**config.mk**
```make
export PLATFORM = ihp-sg13g2
export DESIGN_NAME = alu_issue_ctrl
export DESIGN_NICKNAME = d
export VERILOG_FILES = /design/src/rtl/alu_issue_pkg.sv /design/src/rtl/alu_regfile.sv /design/src/rtl/alu_issue_ctrl.sv
export SDC_FILE = /design/constraint.sdc
export NUM_CORES = 1
export LEC_CHECK = 0
export BUFFER_PORTS_ARGS = -buffer_cell sg13g2_buf_4
export CELL_PAD_IN_SITES_DETAIL_PLACEMENT = 1
export CELL_PAD_IN_SITES_GLOBAL_PLACEMENT = 1
export CORE_MARGIN = 20
export CORE_UTILIZATION = 40
export DETAILED_ROUTE_END_ITERATION = 7
export GPL_TIMING_DRIVEN = 1
export HOLD_SLACK_MARGIN = 0.02
export PLACE_DENSITY_LB_ADDON = 0.1
export SYNTH_ARGS = -nofsm -noshare
export SYNTH_HDL_FRONTEND = slang
export SYNTH_SLANG_ARGS = --single-unit
export TNS_END_PERCENT = 20
```
**constraint.sdc**
```tcl
create_clock -name clk -period 3.1 [get_ports clk]
set_clock_uncertainty 0.15 [all_clocks]
set_input_delay 0 -clock clk [delete_from_list [all_inputs] [get_ports clk]]
set_output_delay 0 -clock clk [all_outputs]
set_load 0.02 [all_outputs]
```
**src/rtl/alu_issue_pkg.sv**
```systemverilog
// Shared constants for the ALU issue controller: datapath width, FSM encoding
// and the ALU mode codes.
package alu_issue_pkg;

    localparam int N = 4;

    localparam logic [1:0] ST_IDLE  = 2'd0;
    localparam logic [1:0] ST_ISSUE = 2'd1;
    localparam logic [1:0] ST_WB    = 2'd2;

    localparam logic [2:0] MODE_ADD = 3'b000;
    localparam logic [2:0] MODE_SUB = 3'b001;
    localparam logic [2:0] MODE_AND = 3'b010;
    localparam logic [2:0] MODE_OR  = 3'b011;
    localparam logic [2:0] MODE_XOR = 3'b100;
    localparam logic [2:0] MODE_NOT = 3'b101;
    localparam logic [2:0] MODE_INC = 3'b110;
    localparam logic [2:0] MODE_DEC = 3'b111;

    // Only add/sub produce a carry/borrow that is kept in flag_c.
    function automatic logic mode_sets_carry(input logic [2:0] mode);
        return (mode == MODE_ADD) || (mode == MODE_SUB);
    endfunction

endpackage

```
**src/rtl/alu_regfile.sv**
```systemverilog
// 4-entry register file: three combinational read ports, an external write
// port and a writeback port that wins on an address collision.
module alu_regfile #(
    parameter int W = alu_issue_pkg::N
) (
    input  logic         clk,
    input  logic         rst,
    input  logic [1:0]   ra_addr_i,
    output logic [W-1:0] ra_data_o,
    input  logic [1:0]   rb_addr_i,
    output logic [W-1:0] rb_data_o,
    input  logic [1:0]   rc_addr_i,
    output logic [W-1:0] rc_data_o,
    input  logic         wb_en_i,
    input  logic [1:0]   wb_addr_i,
    input  logic [W-1:0] wb_data_i,
    input  logic         ext_en_i,
    input  logic [1:0]   ext_addr_i,
    input  logic [W-1:0] ext_data_i
);
    import alu_issue_pkg::*;

    logic [W-1:0] regs_q [4];

    assign ra_data_o = regs_q[ra_addr_i];
    assign rb_data_o = regs_q[rb_addr_i];
    assign rc_data_o = regs_q[rc_addr_i];

    // Writeback is issued last so it overrides a same-address external write.
    always_ff @(posedge clk) begin
        if (rst) begin
            for (int i = 0; i < 4; i++) regs_q[i] <= '0;
        end else begin
            if (ext_en_i) regs_q[ext_addr_i] <= ext_data_i;
            if (wb_en_i)  regs_q[wb_addr_i]  <= wb_data_i;
        end
    end

endmodule

```
**src/rtl/alu_issue_ctrl.sv**
```systemverilog
// Issues one command at a time to an external ALU, captures its result and
// writes it back to the register file together with carry/zero flags.
//
// state    | meaning
// IDLE     | ready for a command; operands latched on accept
// ISSUE    | registered operands presented to the ALU; result captured at exit
// WB       | done pulse; result and flags written at exit
module alu_issue_ctrl #(
    parameter int N = alu_issue_pkg::N
) (
    input  logic         clk,
    input  logic         rst,
    input  logic         in_valid,
    output logic         in_ready,
    input  logic [2:0]   in_op,
    input  logic [1:0]   in_ra,
    input  logic [1:0]   in_rb,
    input  logic [1:0]   in_rd,
    input  logic         in_use_cb,
    input  logic         wr_en,
    input  logic [1:0]   wr_addr,
    input  logic [N-1:0] wr_data,
    input  logic [1:0]   rd_addr,
    output logic [N-1:0] rd_data,
    output logic [N-1:0] alu_a,
    output logic [N-1:0] alu_b,
    output logic         alu_cb_in,
    output logic [2:0]   alu_mode,
    input  logic [N-1:0] alu_result,
    input  logic         alu_cb_out,
    output logic         done,
    output logic         flag_c,
    output logic         flag_z
);
    import alu_issue_pkg::*;

    logic [1:0]   state_q, state_d;
    logic [N-1:0] alu_a_q, alu_b_q, res_q;
    logic [2:0]   alu_mode_q;
    logic         alu_cb_in_q, cout_q;
    logic [1:0]   rd_q;
    logic         flag_c_q, flag_z_q;
    logic [N-1:0] ra_data, rb_data;
    logic         accept, wb_fire;

    assign accept  = in_valid && (state_q == ST_IDLE);
    assign wb_fire = (state_q == ST_WB);

    always_comb begin
        state_d = state_q;
        case (state_q)
            ST_IDLE:  if (accept) state_d = ST_ISSUE;
            ST_ISSUE: state_d = ST_WB;
            ST_WB:    state_d = ST_IDLE;
            default:  state_d = ST_IDLE;
        endcase
    end

    always_ff @(posedge clk) begin
        if (rst) begin
            state_q     <= ST_IDLE;
            alu_a_q     <= '0;
            alu_b_q     <= '0;
            alu_mode_q  <= MODE_ADD;
            alu_cb_in_q <= 1'b0;
            rd_q        <= '0;
            res_q       <= '0;
            cout_q      <= 1'b0;
            flag_c_q    <= 1'b0;
            flag_z_q    <= 1'b0;
        end else begin
            state_q <= state_d;
            if (accept) begin
                alu_a_q     <= ra_data;
                alu_b_q     <= rb_data;
                alu_mode_q  <= in_op;
                alu_cb_in_q <= in_use_cb & flag_c_q;
                rd_q        <= in_rd;
            end
            if (state_q == ST_ISSUE) begin
                res_q  <= alu_result;
                cout_q <= alu_cb_out;
            end
            if (wb_fire) begin
                flag_c_q <= mode_sets_carry(alu_mode_q) & cout_q;
                flag_z_q <= (res_q == '0);
            end
        end
    end

    alu_regfile #(.W(N)) u_regfile (
        .clk        (clk),
        .rst        (rst),
        .ra_addr_i  (in_ra),
        .ra_data_o  (ra_data),
        .rb_addr_i  (in_rb),
        .rb_data_o  (rb_data),
        .rc_addr_i  (rd_addr),
        .rc_data_o  (rd_data),
        .wb_en_i    (wb_fire),
        .wb_addr_i  (rd_q),
        .wb_data_i  (res_q),
        .ext_en_i   (wr_en),
        .ext_addr_i (wr_addr),
        .ext_data_i (wr_data)
    );

    assign in_ready  = (state_q == ST_IDLE);
    assign done      = wb_fire;
    assign alu_a     = alu_a_q;
    assign alu_b     = alu_b_q;
    assign alu_mode  = alu_mode_q;
    assign alu_cb_in = alu_cb_in_q;
    assign flag_c    = flag_c_q;
    assign flag_z    = flag_z_q;

endmodule

```
==> results.sh, run 1 <==
export IMPL_internal_power_uw=896
export IMPL_drc_errors=0
export IMPL_numCtsBuffers=9
export IMPL_die_h_um=139
export IMPL_antenna_diode_count=0
export IMPL_fin_nets=364
export IMPL_cts_tree="built"
export IMPL_top_usage_layer="Metal2"
export IMPL_design_core_area_mm2=0.00930
export IMPL_p_comb_share_pct=12.8
export IMPL_drv_cap=0
export IMPL_syn_area_mm2=0.00390
export IMPL_post_drt_via_cell_ratio=5.30
export IMPL_reg2reg_slack_ns=1.29
export IMPL_ios=47
export IMPL_hold_viol_final=0
export IMPL_cts_buffer_depth=2
export IMPL_dr_pass1_iters=4
export IMPL_power_frac_seq_pct=66.1
export IMPL_switching_share_pct=17.0
export IMPL_grt_antenna_before_repair=0
export IMPL_drv_fanout=0
export IMPL_synthFlopType="dfrbpq_1"
export IMPL_reg2reg_depth=6
export IMPL_path_class="reg -> reg"
export IMPL_place_gp_congestion=0.522
export IMPL_hold_class="in -> reg"
export IMPL_netlist_instances=203
export IMPL_seq_area_frac_synth_pct=49.0
export IMPL_cp_start_kind="flop"
export IMPL_clock_sinks=39
export IMPL_drv_slew=0
export IMPL_die_w_um=139
export IMPL_leakagePower_nw=238
export IMPL_dpl_cell_area_mm2=0.00481
export IMPL_grt_util_metal3_pct=9.60
export IMPL_fmax_ghz=0.554
export IMPL_drt_wl_total_mm=8.73
export IMPL_vias=1780
export IMPL_max_slew_margin_rel_pct=86.2
export IMPL_core_rowCount=25
export IMPL_dieArea_mm2=0.0192
export IMPL_metal2_usage_pct=17.5
export IMPL_clock_root_buffer="buf_4"
export IMPL_globalRoute_totalOverflow=0
export IMPL_port_buffers=46
export IMPL_ys_ff_latch=39
export IMPL_setup_violations_final=0
export IMPL_grt_pass1_wl_mm=13.9
export IMPL_start_util_pct=41.9
export IMPL_tightest_slew_ns=0.347
export IMPL_drtIter0Drc=48
export IMPL_nWellTaps=0
export IMPL_switching_power_uw=184
export IMPL_critical_path_required_ns=3.06
export IMPL_crit_path_end="alu_cb_in"
export IMPL_whs_ns=0.0719
export IMPL_rsz0062_at_grt="false"
export IMPL_grt_pass1_vias=2043
export IMPL_critPathArrivalTime_ns=1.77
export IMPL_synth_area_per_cell_um2=19.2
export IMPL_critical_path_max_fanout=7
export IMPL_r2r_end="alu_cb_in"
export IMPL_htreeDepth=3
export IMPL_startpoint="state_q[0]"
export IMPL_grt_start_max_net_pins=9
export IMPL_reg2reg_from="state_q[0]"
export IMPL_yosysWarnings=1
export IMPL_fin_setup_tns_ns=0
export IMPL_p_total_mw=1.08
export IMPL_syn_to_final_growth_pct=44.4
export IMPL_drive_gt1_share_pct=17.3
export IMPL_finalCritPeriodShare_pct=58.2
export IMPL_power_frac_clock_pct=21.0
export IMPL_end_kind="flop"
export IMPL_grtUsageTotal_pct=6.52
export IMPL_final_area_mm2=0.00563
export IMPL_postCtsSetupBuffers=0
export IMPL_metal4_usage_pct=0
export IMPL_hpwl_mm=6.40
export IMPL_clk_latency_ns=0.23
export IMPL_outcome="complete, no violations"
export IMPL_avgRoutedWirePerCell_um=26.0
export IMPL_synth_distinct_cells=24
export IMPL_min_period_ns=1.81
export IMPL_ir_worst_vdd_mv=1.05
export IMPL_powerDensity_mw_per_mm2=192
export IMPL_ant_nets=0
export IMPL_clkTransAtPathRegs_ns=0.05
==> sequential cells by signal, indices dropped and copies added (netlist names) <==
register	cells
rd_q	2
flag_z	1
state_q	2
res_q	4
flag_c	1
u_regfile.regs_q	16
cout_q	1
alu_b	4
alu_mode	3
alu_cb_in	1
alu_a	4
==> Yosys cell counts (3+ instances only) <==
| master | n | area share [%] |
|---|---|---|
| a21oi_1 | 25 | 5.8 |
| and2_1 | 5 | 1.2 |
| buf_1 | 6 | 1.1 |
| buf_2 | 3 | 0.70 |
| dfrbpq_1 | 39 | 49 |
| mux2_1 | 24 | 11 |
| mux4_1 | 12 | 12 |
| nand2_1 | 45 | 8.4 |
| nand2b_1 | 4 | 0.93 |
| nand3b_1 | 3 | 0.98 |
| nor2_1 | 6 | 1.1 |
| nor2b_1 | 13 | 3.0 |
| o21ai_1 | 4 | 0.93 |
==> through the flow <==
step / std cells / utilization [%] / setup WS, ns
floorplan: 241 / - / 1.97
global placement: 284 / 51.7 / 1.87
detailed placement: 284 / 51.7 / 1.86
CTS: 336 / 60.5 / 1.30
global route: 336 / 60.5 / 1.16
finish: 336 / 60.5 / 1.29
==> worst min-delay path by stage <==
| stage | endpoint | slack [ns] | cells past startpoint | from |
|---|---|---|---|---|
| after floorplan | alu_mode[0] | -0.04 | 2 | in_op[0] |
| after global placement | cout_q | 0.02 | 3 | alu_cb_out |
| after detailed placement | res_q[1] | 0.03 | 3 | alu_result[1] |
| after CTS | u_regfile.regs_q[1][0] | 0.07 | 4 | wr_addr[0] |
| after global routing | u_regfile.regs_q[1][1] | 0.08 | 4 | wr_addr[0] |
| final | u_regfile.regs_q[1][0] | 0.07 | 4 | wr_addr[0] |
==> layer usage <==
| layer | vias to the layer above | wire (um) |
|---|---|---|
| Metal1 | 989 | - |
| Metal2 | 768 | 4950 |
| Metal3 | 23 | 3650 |
| Metal4 | 0 | 129 |
| Metal5 | - | 0 |
==> area by class of cell <==
type,instances,area (um^2)
repair buffers,95,1400
fillers,594,3670
inverters,2,10.9
flip-flops and latches,39,1910
clock buffers,9,131
tie cells,39,283
clock inverters,1,5.44
multi-input cells,151,1890
==> power by group through the flow <==
stage	sequential (mW)	clock, mW	combinational (mW)
final	0.715	0.227	0.139
after CTS	0.715	0.233	0.138
after global routing	0.716	0.250	0.150
after floorplan	0.721	0	0.0645
after detailed placement	0.723	0	0.108
after global placement	0.722	0	0.107
==> what timing repair did <==
item | 4_1_cts | 5_1_grt
resized for setup | 0 | 0
setup endpoints to repair | 0 | 0
hold buffers | 42 | 0
endpoints found under the hold margin | 37 | 0
==> logic make-up (layout without fill, tap and decap cells) <==
group,after synthesis,after routing,synth area share (%)
flops,39,39,49.0
mux,36,36,22.9
simple gates,86,86,18.7
buf+inv,12,107,2.47
compound gates,29,29,6.75
other cells,1,39,0.186
==> placed cells by master, fill, tap and decap left out, types with 2 or more instances in the layout <==
master	Yosys	layout
a21oi_1	25	25
and2_1	5	5
buf_1	6	7
buf_4	1	55
dfrbpq_1	39	39
dlygate4sd3_1	0	42
inv_1	2	3
mux2_1	24	24
mux4_1	12	12
nand2_1	45	45
nand2b_1	4	4
nand3_1	2	2
nand3b_1	3	3
nor2_1	6	6
nor2b_1	13	13
nor4_1	2	2
o21ai_1	4	4
tiehi	1	39
==> critical path, stage by stage, from the launching register on <==
cell	delay, ns
dfrbpq_1	0.25
nor2_1	0.15
and2_1	0.21
nand3_1	0.10
dlygate4sd3_1	0.39
a21oi_1	0.07
dlygate4sd3_1	0.37
(Power assumes the default switching activity.)
==> run 2, diff against run 1 <==
--- a/config.mk
+++ b/config.mk
@@ -5,6 +5,7 @@
 export SDC_FILE = /design/constraint.sdc
 export NUM_CORES = 1
 export LEC_CHECK = 0
+export ABC_AREA = 1
 export BUFFER_PORTS_ARGS = -buffer_cell sg13g2_buf_4
 export CELL_PAD_IN_SITES_DETAIL_PLACEMENT = 1
 export CELL_PAD_IN_SITES_GLOBAL_PLACEMENT = 1
==> constraint.sdc (replaced) <==
create_clock -name clk -period 1.9 [get_ports clk]
set_clock_uncertainty 0.15 [all_clocks]
set_input_delay 0 -clock clk [delete_from_list [all_inputs] [get_ports clk]]
set_output_delay 0 -clock clk [all_outputs]
set_load 0.02 [all_outputs]
==> results.sh, run 2 <==
export IMPL_setup_violations_final=0
export IMPL_final_area_mm2=0.00578
export IMPL_start_util_pct=41.4
export IMPL_cp_slowest_stage_delay_ns=0.41
export IMPL_final_common_cell="buf_4"
export IMPL_globalRoute_totalOverflow=0
export IMPL_leakagePower_nw=250
export IMPL_core_rowCount=26
export IMPL_yosysMostFrequentCell="nand2_1"
export IMPL_hold_viol_final=0
export IMPL_path_cells="nor2_1 -> nand2_1 -> o21ai_1 -> dlygate4sd3_1 -> a21oi_1 -> dlygate4sd3_1"
export IMPL_cp_depth=6
export IMPL_drc_errors=0
export IMPL_switching_power_uw=357
export IMPL_synth_area_per_cell_um2=13.1
export IMPL_drt_wl_total_mm=10.5
export IMPL_ir_worst_vdd_mv=2.56
export IMPL_fin_setup_tns_ns=0
export IMPL_numCtsBuffers=9
export IMPL_max_slew_margin_rel_pct=87.2
export IMPL_power_frac_seq_pct=65.1
export IMPL_rsz0062_at_grt="false"
export IMPL_syn_area_mm2=0.00412
export IMPL_drv_fanout=0
export IMPL_synth_distinct_cells=18
export IMPL_dr_pass1_iters=4
export IMPL_syn_to_final_growth_pct=40.5
export IMPL_outcome="complete, no violations"
export IMPL_fill_cells=712
export IMPL_synth_top_cell_by_area="dfrbpq_1"
export IMPL_crit_buf_inv=2
export IMPL_drv_slew=0
export IMPL_clock_sinks=39
export IMPL_tightest_slew_ns=0.322
export IMPL_avgRoutedWirePerCell_um=23.4
export IMPL_end_kind="flop"
export IMPL_cts_tree="built"
export IMPL_r2r_end="alu_mode[2]"
export IMPL_critPathArrivalTime_ns=1.76
export IMPL_yosys_area_top_type_share_pct=46.4
export IMPL_cp_common_cell="dlygate4sd3_1"
export IMPL_die_h_um=141
export IMPL_fmax_ghz=0.554
export IMPL_cts_buffer_depth=2
export IMPL_finalCritPeriodShare_pct=95.0
export IMPL_p_comb_share_pct=15.3
export IMPL_hold_class="in -> out"
export IMPL_ios=47
export IMPL_wl_metal2_mm=6.34
export IMPL_ant_nets=0
export IMPL_dpl_cell_area_mm2=0.00506
export IMPL_power_frac_clock_pct=19.5
export IMPL_clkTransAtPathRegs_ns=0.04
export IMPL_place_gp_congestion=0.485
export IMPL_layout_setup_ws_ns=0.0946
export IMPL_fin_nets=475
export IMPL_startpoint="state_q[1]"
export IMPL_port_buffers=46
export IMPL_seq_area_frac_synth_pct=46.4
export IMPL_drv_cap=0
export IMPL_drive_gt1_share_pct=13.4
export IMPL_grt_start_max_net_pins=9
export IMPL_grtUsageTotal_pct=7.33
export IMPL_clock_root_buffer="buf_4"
export IMPL_critical_path_required_ns=1.86
export IMPL_yosys_top_cells_count="nand2_1, o21ai_1, inv_1"
export IMPL_critical_path_max_fanout=6
export IMPL_largest_register_ffs=16
export IMPL_fin_cells=447
export IMPL_hpwl_mm=7.88
export IMPL_crit_slowest_cell="dlygate4sd3_1"
export IMPL_mostFrequentLayoutCells="buf_4, nand2_1, inv_1, o21ai_1, a21oi_1"
export IMPL_cp_start_kind="flop"
export IMPL_cp_top_family="buffers and inverters"
export IMPL_htreeDepth=3
export IMPL_yosysWarnings=1
export IMPL_grt_antenna_before_repair=0
export IMPL_dpl_cell_count=401
export IMPL_vias=2368
export IMPL_powerDensity_mw_per_mm2=320
export IMPL_grt_pass1_wl_mm=16.4
export IMPL_dieArea_mm2=0.0200
export IMPL_reg2reg_from="state_q[1]"
export IMPL_reg2reg_slack_ns=0.09
export IMPL_clk_latency_ns=0.22
export IMPL_ys_ff_latch=39
export IMPL_grt_pass1_vias=2595
export IMPL_netlist_instances=314
export IMPL_synthFlopType="dfrbpq_1"
export IMPL_internal_power_mw=1.49
export IMPL_regMostFlops="u_regfile.regs_q"
export IMPL_drtIter0Drc=92
export IMPL_die_w_um=141
export IMPL_path_class="reg -> reg"
export IMPL_wl_metal3_mm=4.08
export IMPL_reg2reg_depth=6
export IMPL_preCtsSetupSlack_ns=0.580
export IMPL_switching_share_pct=19.3
export IMPL_min_period_ns=1.81
export IMPL_ys_top_cells_by_area="dfrbpq_1, o21ai_1, a21oi_1"
export IMPL_crit_path_end="alu_mode[2]"
export IMPL_nWellTaps=0
export IMPL_antenna_diode_count=0
export IMPL_dr_wl_metal4_um=44
export IMPL_post_drt_via_cell_ratio=5.30
export IMPL_design_core_area_mm2=0.00995
## run 2: timing repair
action,4_1_cts,5_1_grt
setup buffers,0,0
setup endpoints to repair,0,0
hold buffers,36,0
gates resized for setup,0,0
hold endpoints to repair,37,0
## run 2: cell families (layout without fill, tap and decap cells)
logic type	after synthesis	in the layout	share of synthesized area, %
AOI/OAI and AO/OA	89	89	19.8
buffers and inverters	57	152	8.68
DFF	39	39	46.4
and+or+nand+nor	128	128	24.9
other	1	39	0.176
## run 2: stage by stage
stage	hold slack, ns	utilization [%]	total power [mW]
after CTS	0.0917	58.1	1.86
final	0.115	58.1	1.85
after global routing	0.135	58.1	1.92
after detailed placement	0.0177	50.8	1.45
after global placement	0.0153	50.8	1.44
after floorplan	-0.0505	-	1.33
## run 2: power by group through the flow
stage | sequential, mW | clock [mW] | combinational (mW)
after global routing | 1.21 | 0.404 | 0.311
after floorplan | 1.22 | 0 | 0.118
after CTS | 1.20 | 0.376 | 0.280
after detailed placement | 1.22 | 0 | 0.233
after global placement | 1.22 | 0 | 0.227
final | 1.20 | 0.361 | 0.283
## run 2: layer usage
| layer | global-route usage [%] | vias up | share of wire (%) |
|---|---|---|---|
| Metal1 | - | 1286 | - |
| Metal2 | 20.4 | 1074 | 61 |
| Metal3 | 10.2 | 8 | 39 |
| Metal4 | 0 | 0 | 0.42 |
| Metal5 | 0 | - | 0 |
## run 2: area by class of cell
type | instances | area, um^2 | share of cell area [%]
clock buffer | 9 | 131 | 2.26
tie | 39 | 283 | 4.89
sequential | 39 | 1910 | 33.0
inverter | 46 | 254 | 4.39
multi-input combinational | 217 | 1840 | 31.8
clock inverter | 1 | 5.44 | 0.0941
timing repair buffer | 96 | 1360 | 23.5
## run 2: how the worst min path moves through the flow
stage	from	endpoint	slack, ns	cells after the start
6_report	rd_addr[1]	rd_data[3]	0.12	4
2_1_floorplan	alu_cb_out	cout_q	-0.05	2
3_5_place_dp	alu_result[3]	res_q[3]	0.02	3
4_1_cts	in_valid	rd_q[0]	0.09	4
3_3_place_gp	alu_result[2]	res_q[2]	0.02	3
5_1_grt	in_valid	alu_mode[0]	0.14	4
## run 2: tightest hold or removal path: cells and delay by family
kind,cells,cell delay (ns)
AO/OA/AOI/OAI,2,0.11
buffers and inverters,2,0.16
==> run 3, diff against run 2 <==
--- a/config.mk
+++ b/config.mk
@@ -10,7 +10,7 @@
 export CELL_PAD_IN_SITES_DETAIL_PLACEMENT = 1
 export CELL_PAD_IN_SITES_GLOBAL_PLACEMENT = 1
 export CORE_MARGIN = 20
-export CORE_UTILIZATION = 40
+export CORE_UTILIZATION = 38
 export DETAILED_ROUTE_END_ITERATION = 7
 export GPL_TIMING_DRIVEN = 1
 export HOLD_SLACK_MARGIN = 0.02
==> constraint.sdc (replaced) <==
create_clock -name clk -period 1.55 [get_ports clk]
set_clock_uncertainty 0.15 [all_clocks]
set_input_delay 0 -clock clk [delete_from_list [all_inputs] [get_ports clk]]
set_output_delay 0 -clock clk [all_outputs]
set_load 0.02 [all_outputs]
==> results.sh, run 3 (synthesized netlist as in run 2, its figures left out) <==
export IMPL_multi_input_area_mm2=0.00185
export IMPL_leakagePower_nw=273
export IMPL_path_cells="dlygate4sd3_1 -> buf_4 -> buf_1 -> nor3_2 -> nand2_1 -> dlygate4sd3_1 -> nor2_1 -> nor2_1 -> nand2_1"
export IMPL_dieArea_mm2=0.0208
export IMPL_clkTransAtPathRegs_ns=0.05
export IMPL_cp_top_family="buffers and inverters"
export IMPL_place_gp_congestion=0.520
export IMPL_core_rowCount=26
export IMPL_cts_tree="built"
export IMPL_cp_depth=9
export IMPL_critical_path_required_ns=1.51
export IMPL_grt_start_max_net_pins=9
export IMPL_clock_sinks=39
export IMPL_max_slew_margin_rel_pct=89.1
export IMPL_regArea_mm2=0.00191
export IMPL_drt_wl_total_mm=10.0
export IMPL_avgRoutedWirePerCell_um=23.0
export IMPL_hold_class="in -> out"
export IMPL_critPathArrivalTime_ns=1.40
export IMPL_htreeDepth=3
export IMPL_path_class="in -> reg"
export IMPL_hpwl_mm=7.95
export IMPL_powerDensity_mw_per_mm2=399
export IMPL_fin_nets=465
export IMPL_hold_viol_final=0
export IMPL_final_common_cell="buf_4"
export IMPL_clk_latency_ns=0.23
export IMPL_min_to="rd_data[3]"
export IMPL_largest_register_ffs=16
export IMPL_ir_worst_vdd_mv=3.38
export IMPL_critical_path_max_fanout=5
export IMPL_vias=2370
export IMPL_rsz0062_at_grt="false"
export IMPL_min_period_ns=1.43
export IMPL_ant_nets=0
export IMPL_tightest_slew_ns=0.272
export IMPL_die_h_um=144
export IMPL_outcome="complete, no violations"
export IMPL_design_core_area_mm2=0.0102
export IMPL_r2r_end="alu_b[1]"
export IMPL_worstHoldStart="rd_addr[1]"
export IMPL_crit_slowest_cell="dlygate4sd3_1"
export IMPL_whs_ns=0.111
export IMPL_start_util_pct=40.4
export IMPL_drc_errors=0
export IMPL_drive_gt1_share_pct=14.0
export IMPL_drv_fanout=0
export IMPL_cp_start_kind="primary input"
export IMPL_drv_slew=0
export IMPL_drtIter0Drc=113
export IMPL_fill_cells=733
export IMPL_cp_slowest_stage_delay_ns=0.41
export IMPL_cts_buffer_depth=2
export IMPL_drv_cap=0
export IMPL_port_buffers=46
export IMPL_globalRoute_totalOverflow=0
export IMPL_fin_setup_tns_ns=0
export IMPL_ios=47
export IMPL_reg2reg_slack_ns=0.32
export IMPL_syn_to_final_growth_pct=36.9
export IMPL_crit_buf_inv=4
export IMPL_clock_root_buffer="buf_4"
export IMPL_grtUsageTotal_pct=6.82
export IMPL_finalCritPeriodShare_pct=92.5
export IMPL_grt_pass1_vias=2516
export IMPL_setup_violations_final=0
export IMPL_dr_pass1_iters=4
export IMPL_grt_antenna_before_repair=0
export IMPL_grt_pass1_wl_mm=16.0
export IMPL_numCtsBuffers=9
export IMPL_antenna_diode_count=0
export IMPL_post_drt_via_cell_ratio=5.42
export IMPL_die_w_um=144
export IMPL_mostFrequentLayoutCells="buf_4, nand2_1, inv_1, o21ai_1, a21oi_1"
export IMPL_nWellTaps=0
export IMPL_reg2reg_depth=6
export IMPL_hold_depth=4
export IMPL_fmax_ghz=0.697
export IMPL_regMostFlops="u_regfile.regs_q"
export IMPL_reg2reg_from="state_q[1]"
export IMPL_end_kind="flop"
## run 3: cell count changes in the layout (fill, tap and decap cells not counted)
cell,change
dlygate4sd3_1,-9
buf_1,-1
nor3_1,-1
nor3_2,+1
## run 3: layer usage
layer   vias to the layer above  track usage [%]  routed length [um]
Metal1                     1265                -                   -
Metal2                     1073             17.9                5580
Metal3                       30             10.3                4240
Metal4                        2                0                 215
Metal5                        -                0                  13
## run 3: how the worst max path moves through the flow
| stage | from | end | slack [ns] |
|---|---|---|---|
| floorplan | state_q[1] | alu_a[1] | 0.40 |
| global placement | state_q[1] | alu_cb_in | 0.39 |
| finish | rst | u_regfile.regs_q[2][0] | 0.12 |
| CTS | rst | u_regfile.regs_q[2][0] | 0.06 |
| global route | rst | u_regfile.regs_q[2][0] | 0.06 |
| detailed placement | state_q[1] | alu_b[1] | 0.33 |
## run 3: per-stage QoR
stage | area, um^2 | std cells | worst slack, ns | util [%] | total power, mW
floorplan | 4390 | 352 | 0.399 | - | 1.64
finish | 5640 | 437 | 0.116 | 55.3 | 2.25
CTS | 5630 | 437 | 0.0617 | 55.2 | 2.27
global placement | 5050 | 400 | 0.387 | 49.6 | 1.77
detailed placement | 5050 | 400 | 0.330 | 49.6 | 1.78
global route | 5640 | 437 | 0.0611 | 55.3 | 2.34
## run 3: report_power, final
part / internal, mW / switching, mW
sequential: 1.44 / 0.0356
combinational: 0.159 / 0.168
clock: 0.215 / 0.234
## run 3: cell type report
type	instances	share of cell area (%)
tie cells	39	5.02
inverters	46	4.51
clock buffers	9	2.32
repair buffers	86	21.3
flip-flops and latches	39	33.9
clock inverters	1	0.0966
multi-input cells	217	32.8
## run 3: timing repair
action | CTS | global route
hold buffers | 27 | 0
endpoints found under the setup margin | 0 | 2
setup buffers | 0 | 0
endpoints found under the hold margin | 37 | 0
gates resized for setup | 0 | 1
## run 3: worst reg2reg max path: cells and delay by family, from the launching register on
kind	cells	stage delay (ns)
buf+inv	2	0.27
flops	1	0.21
simple gates	4	0.49
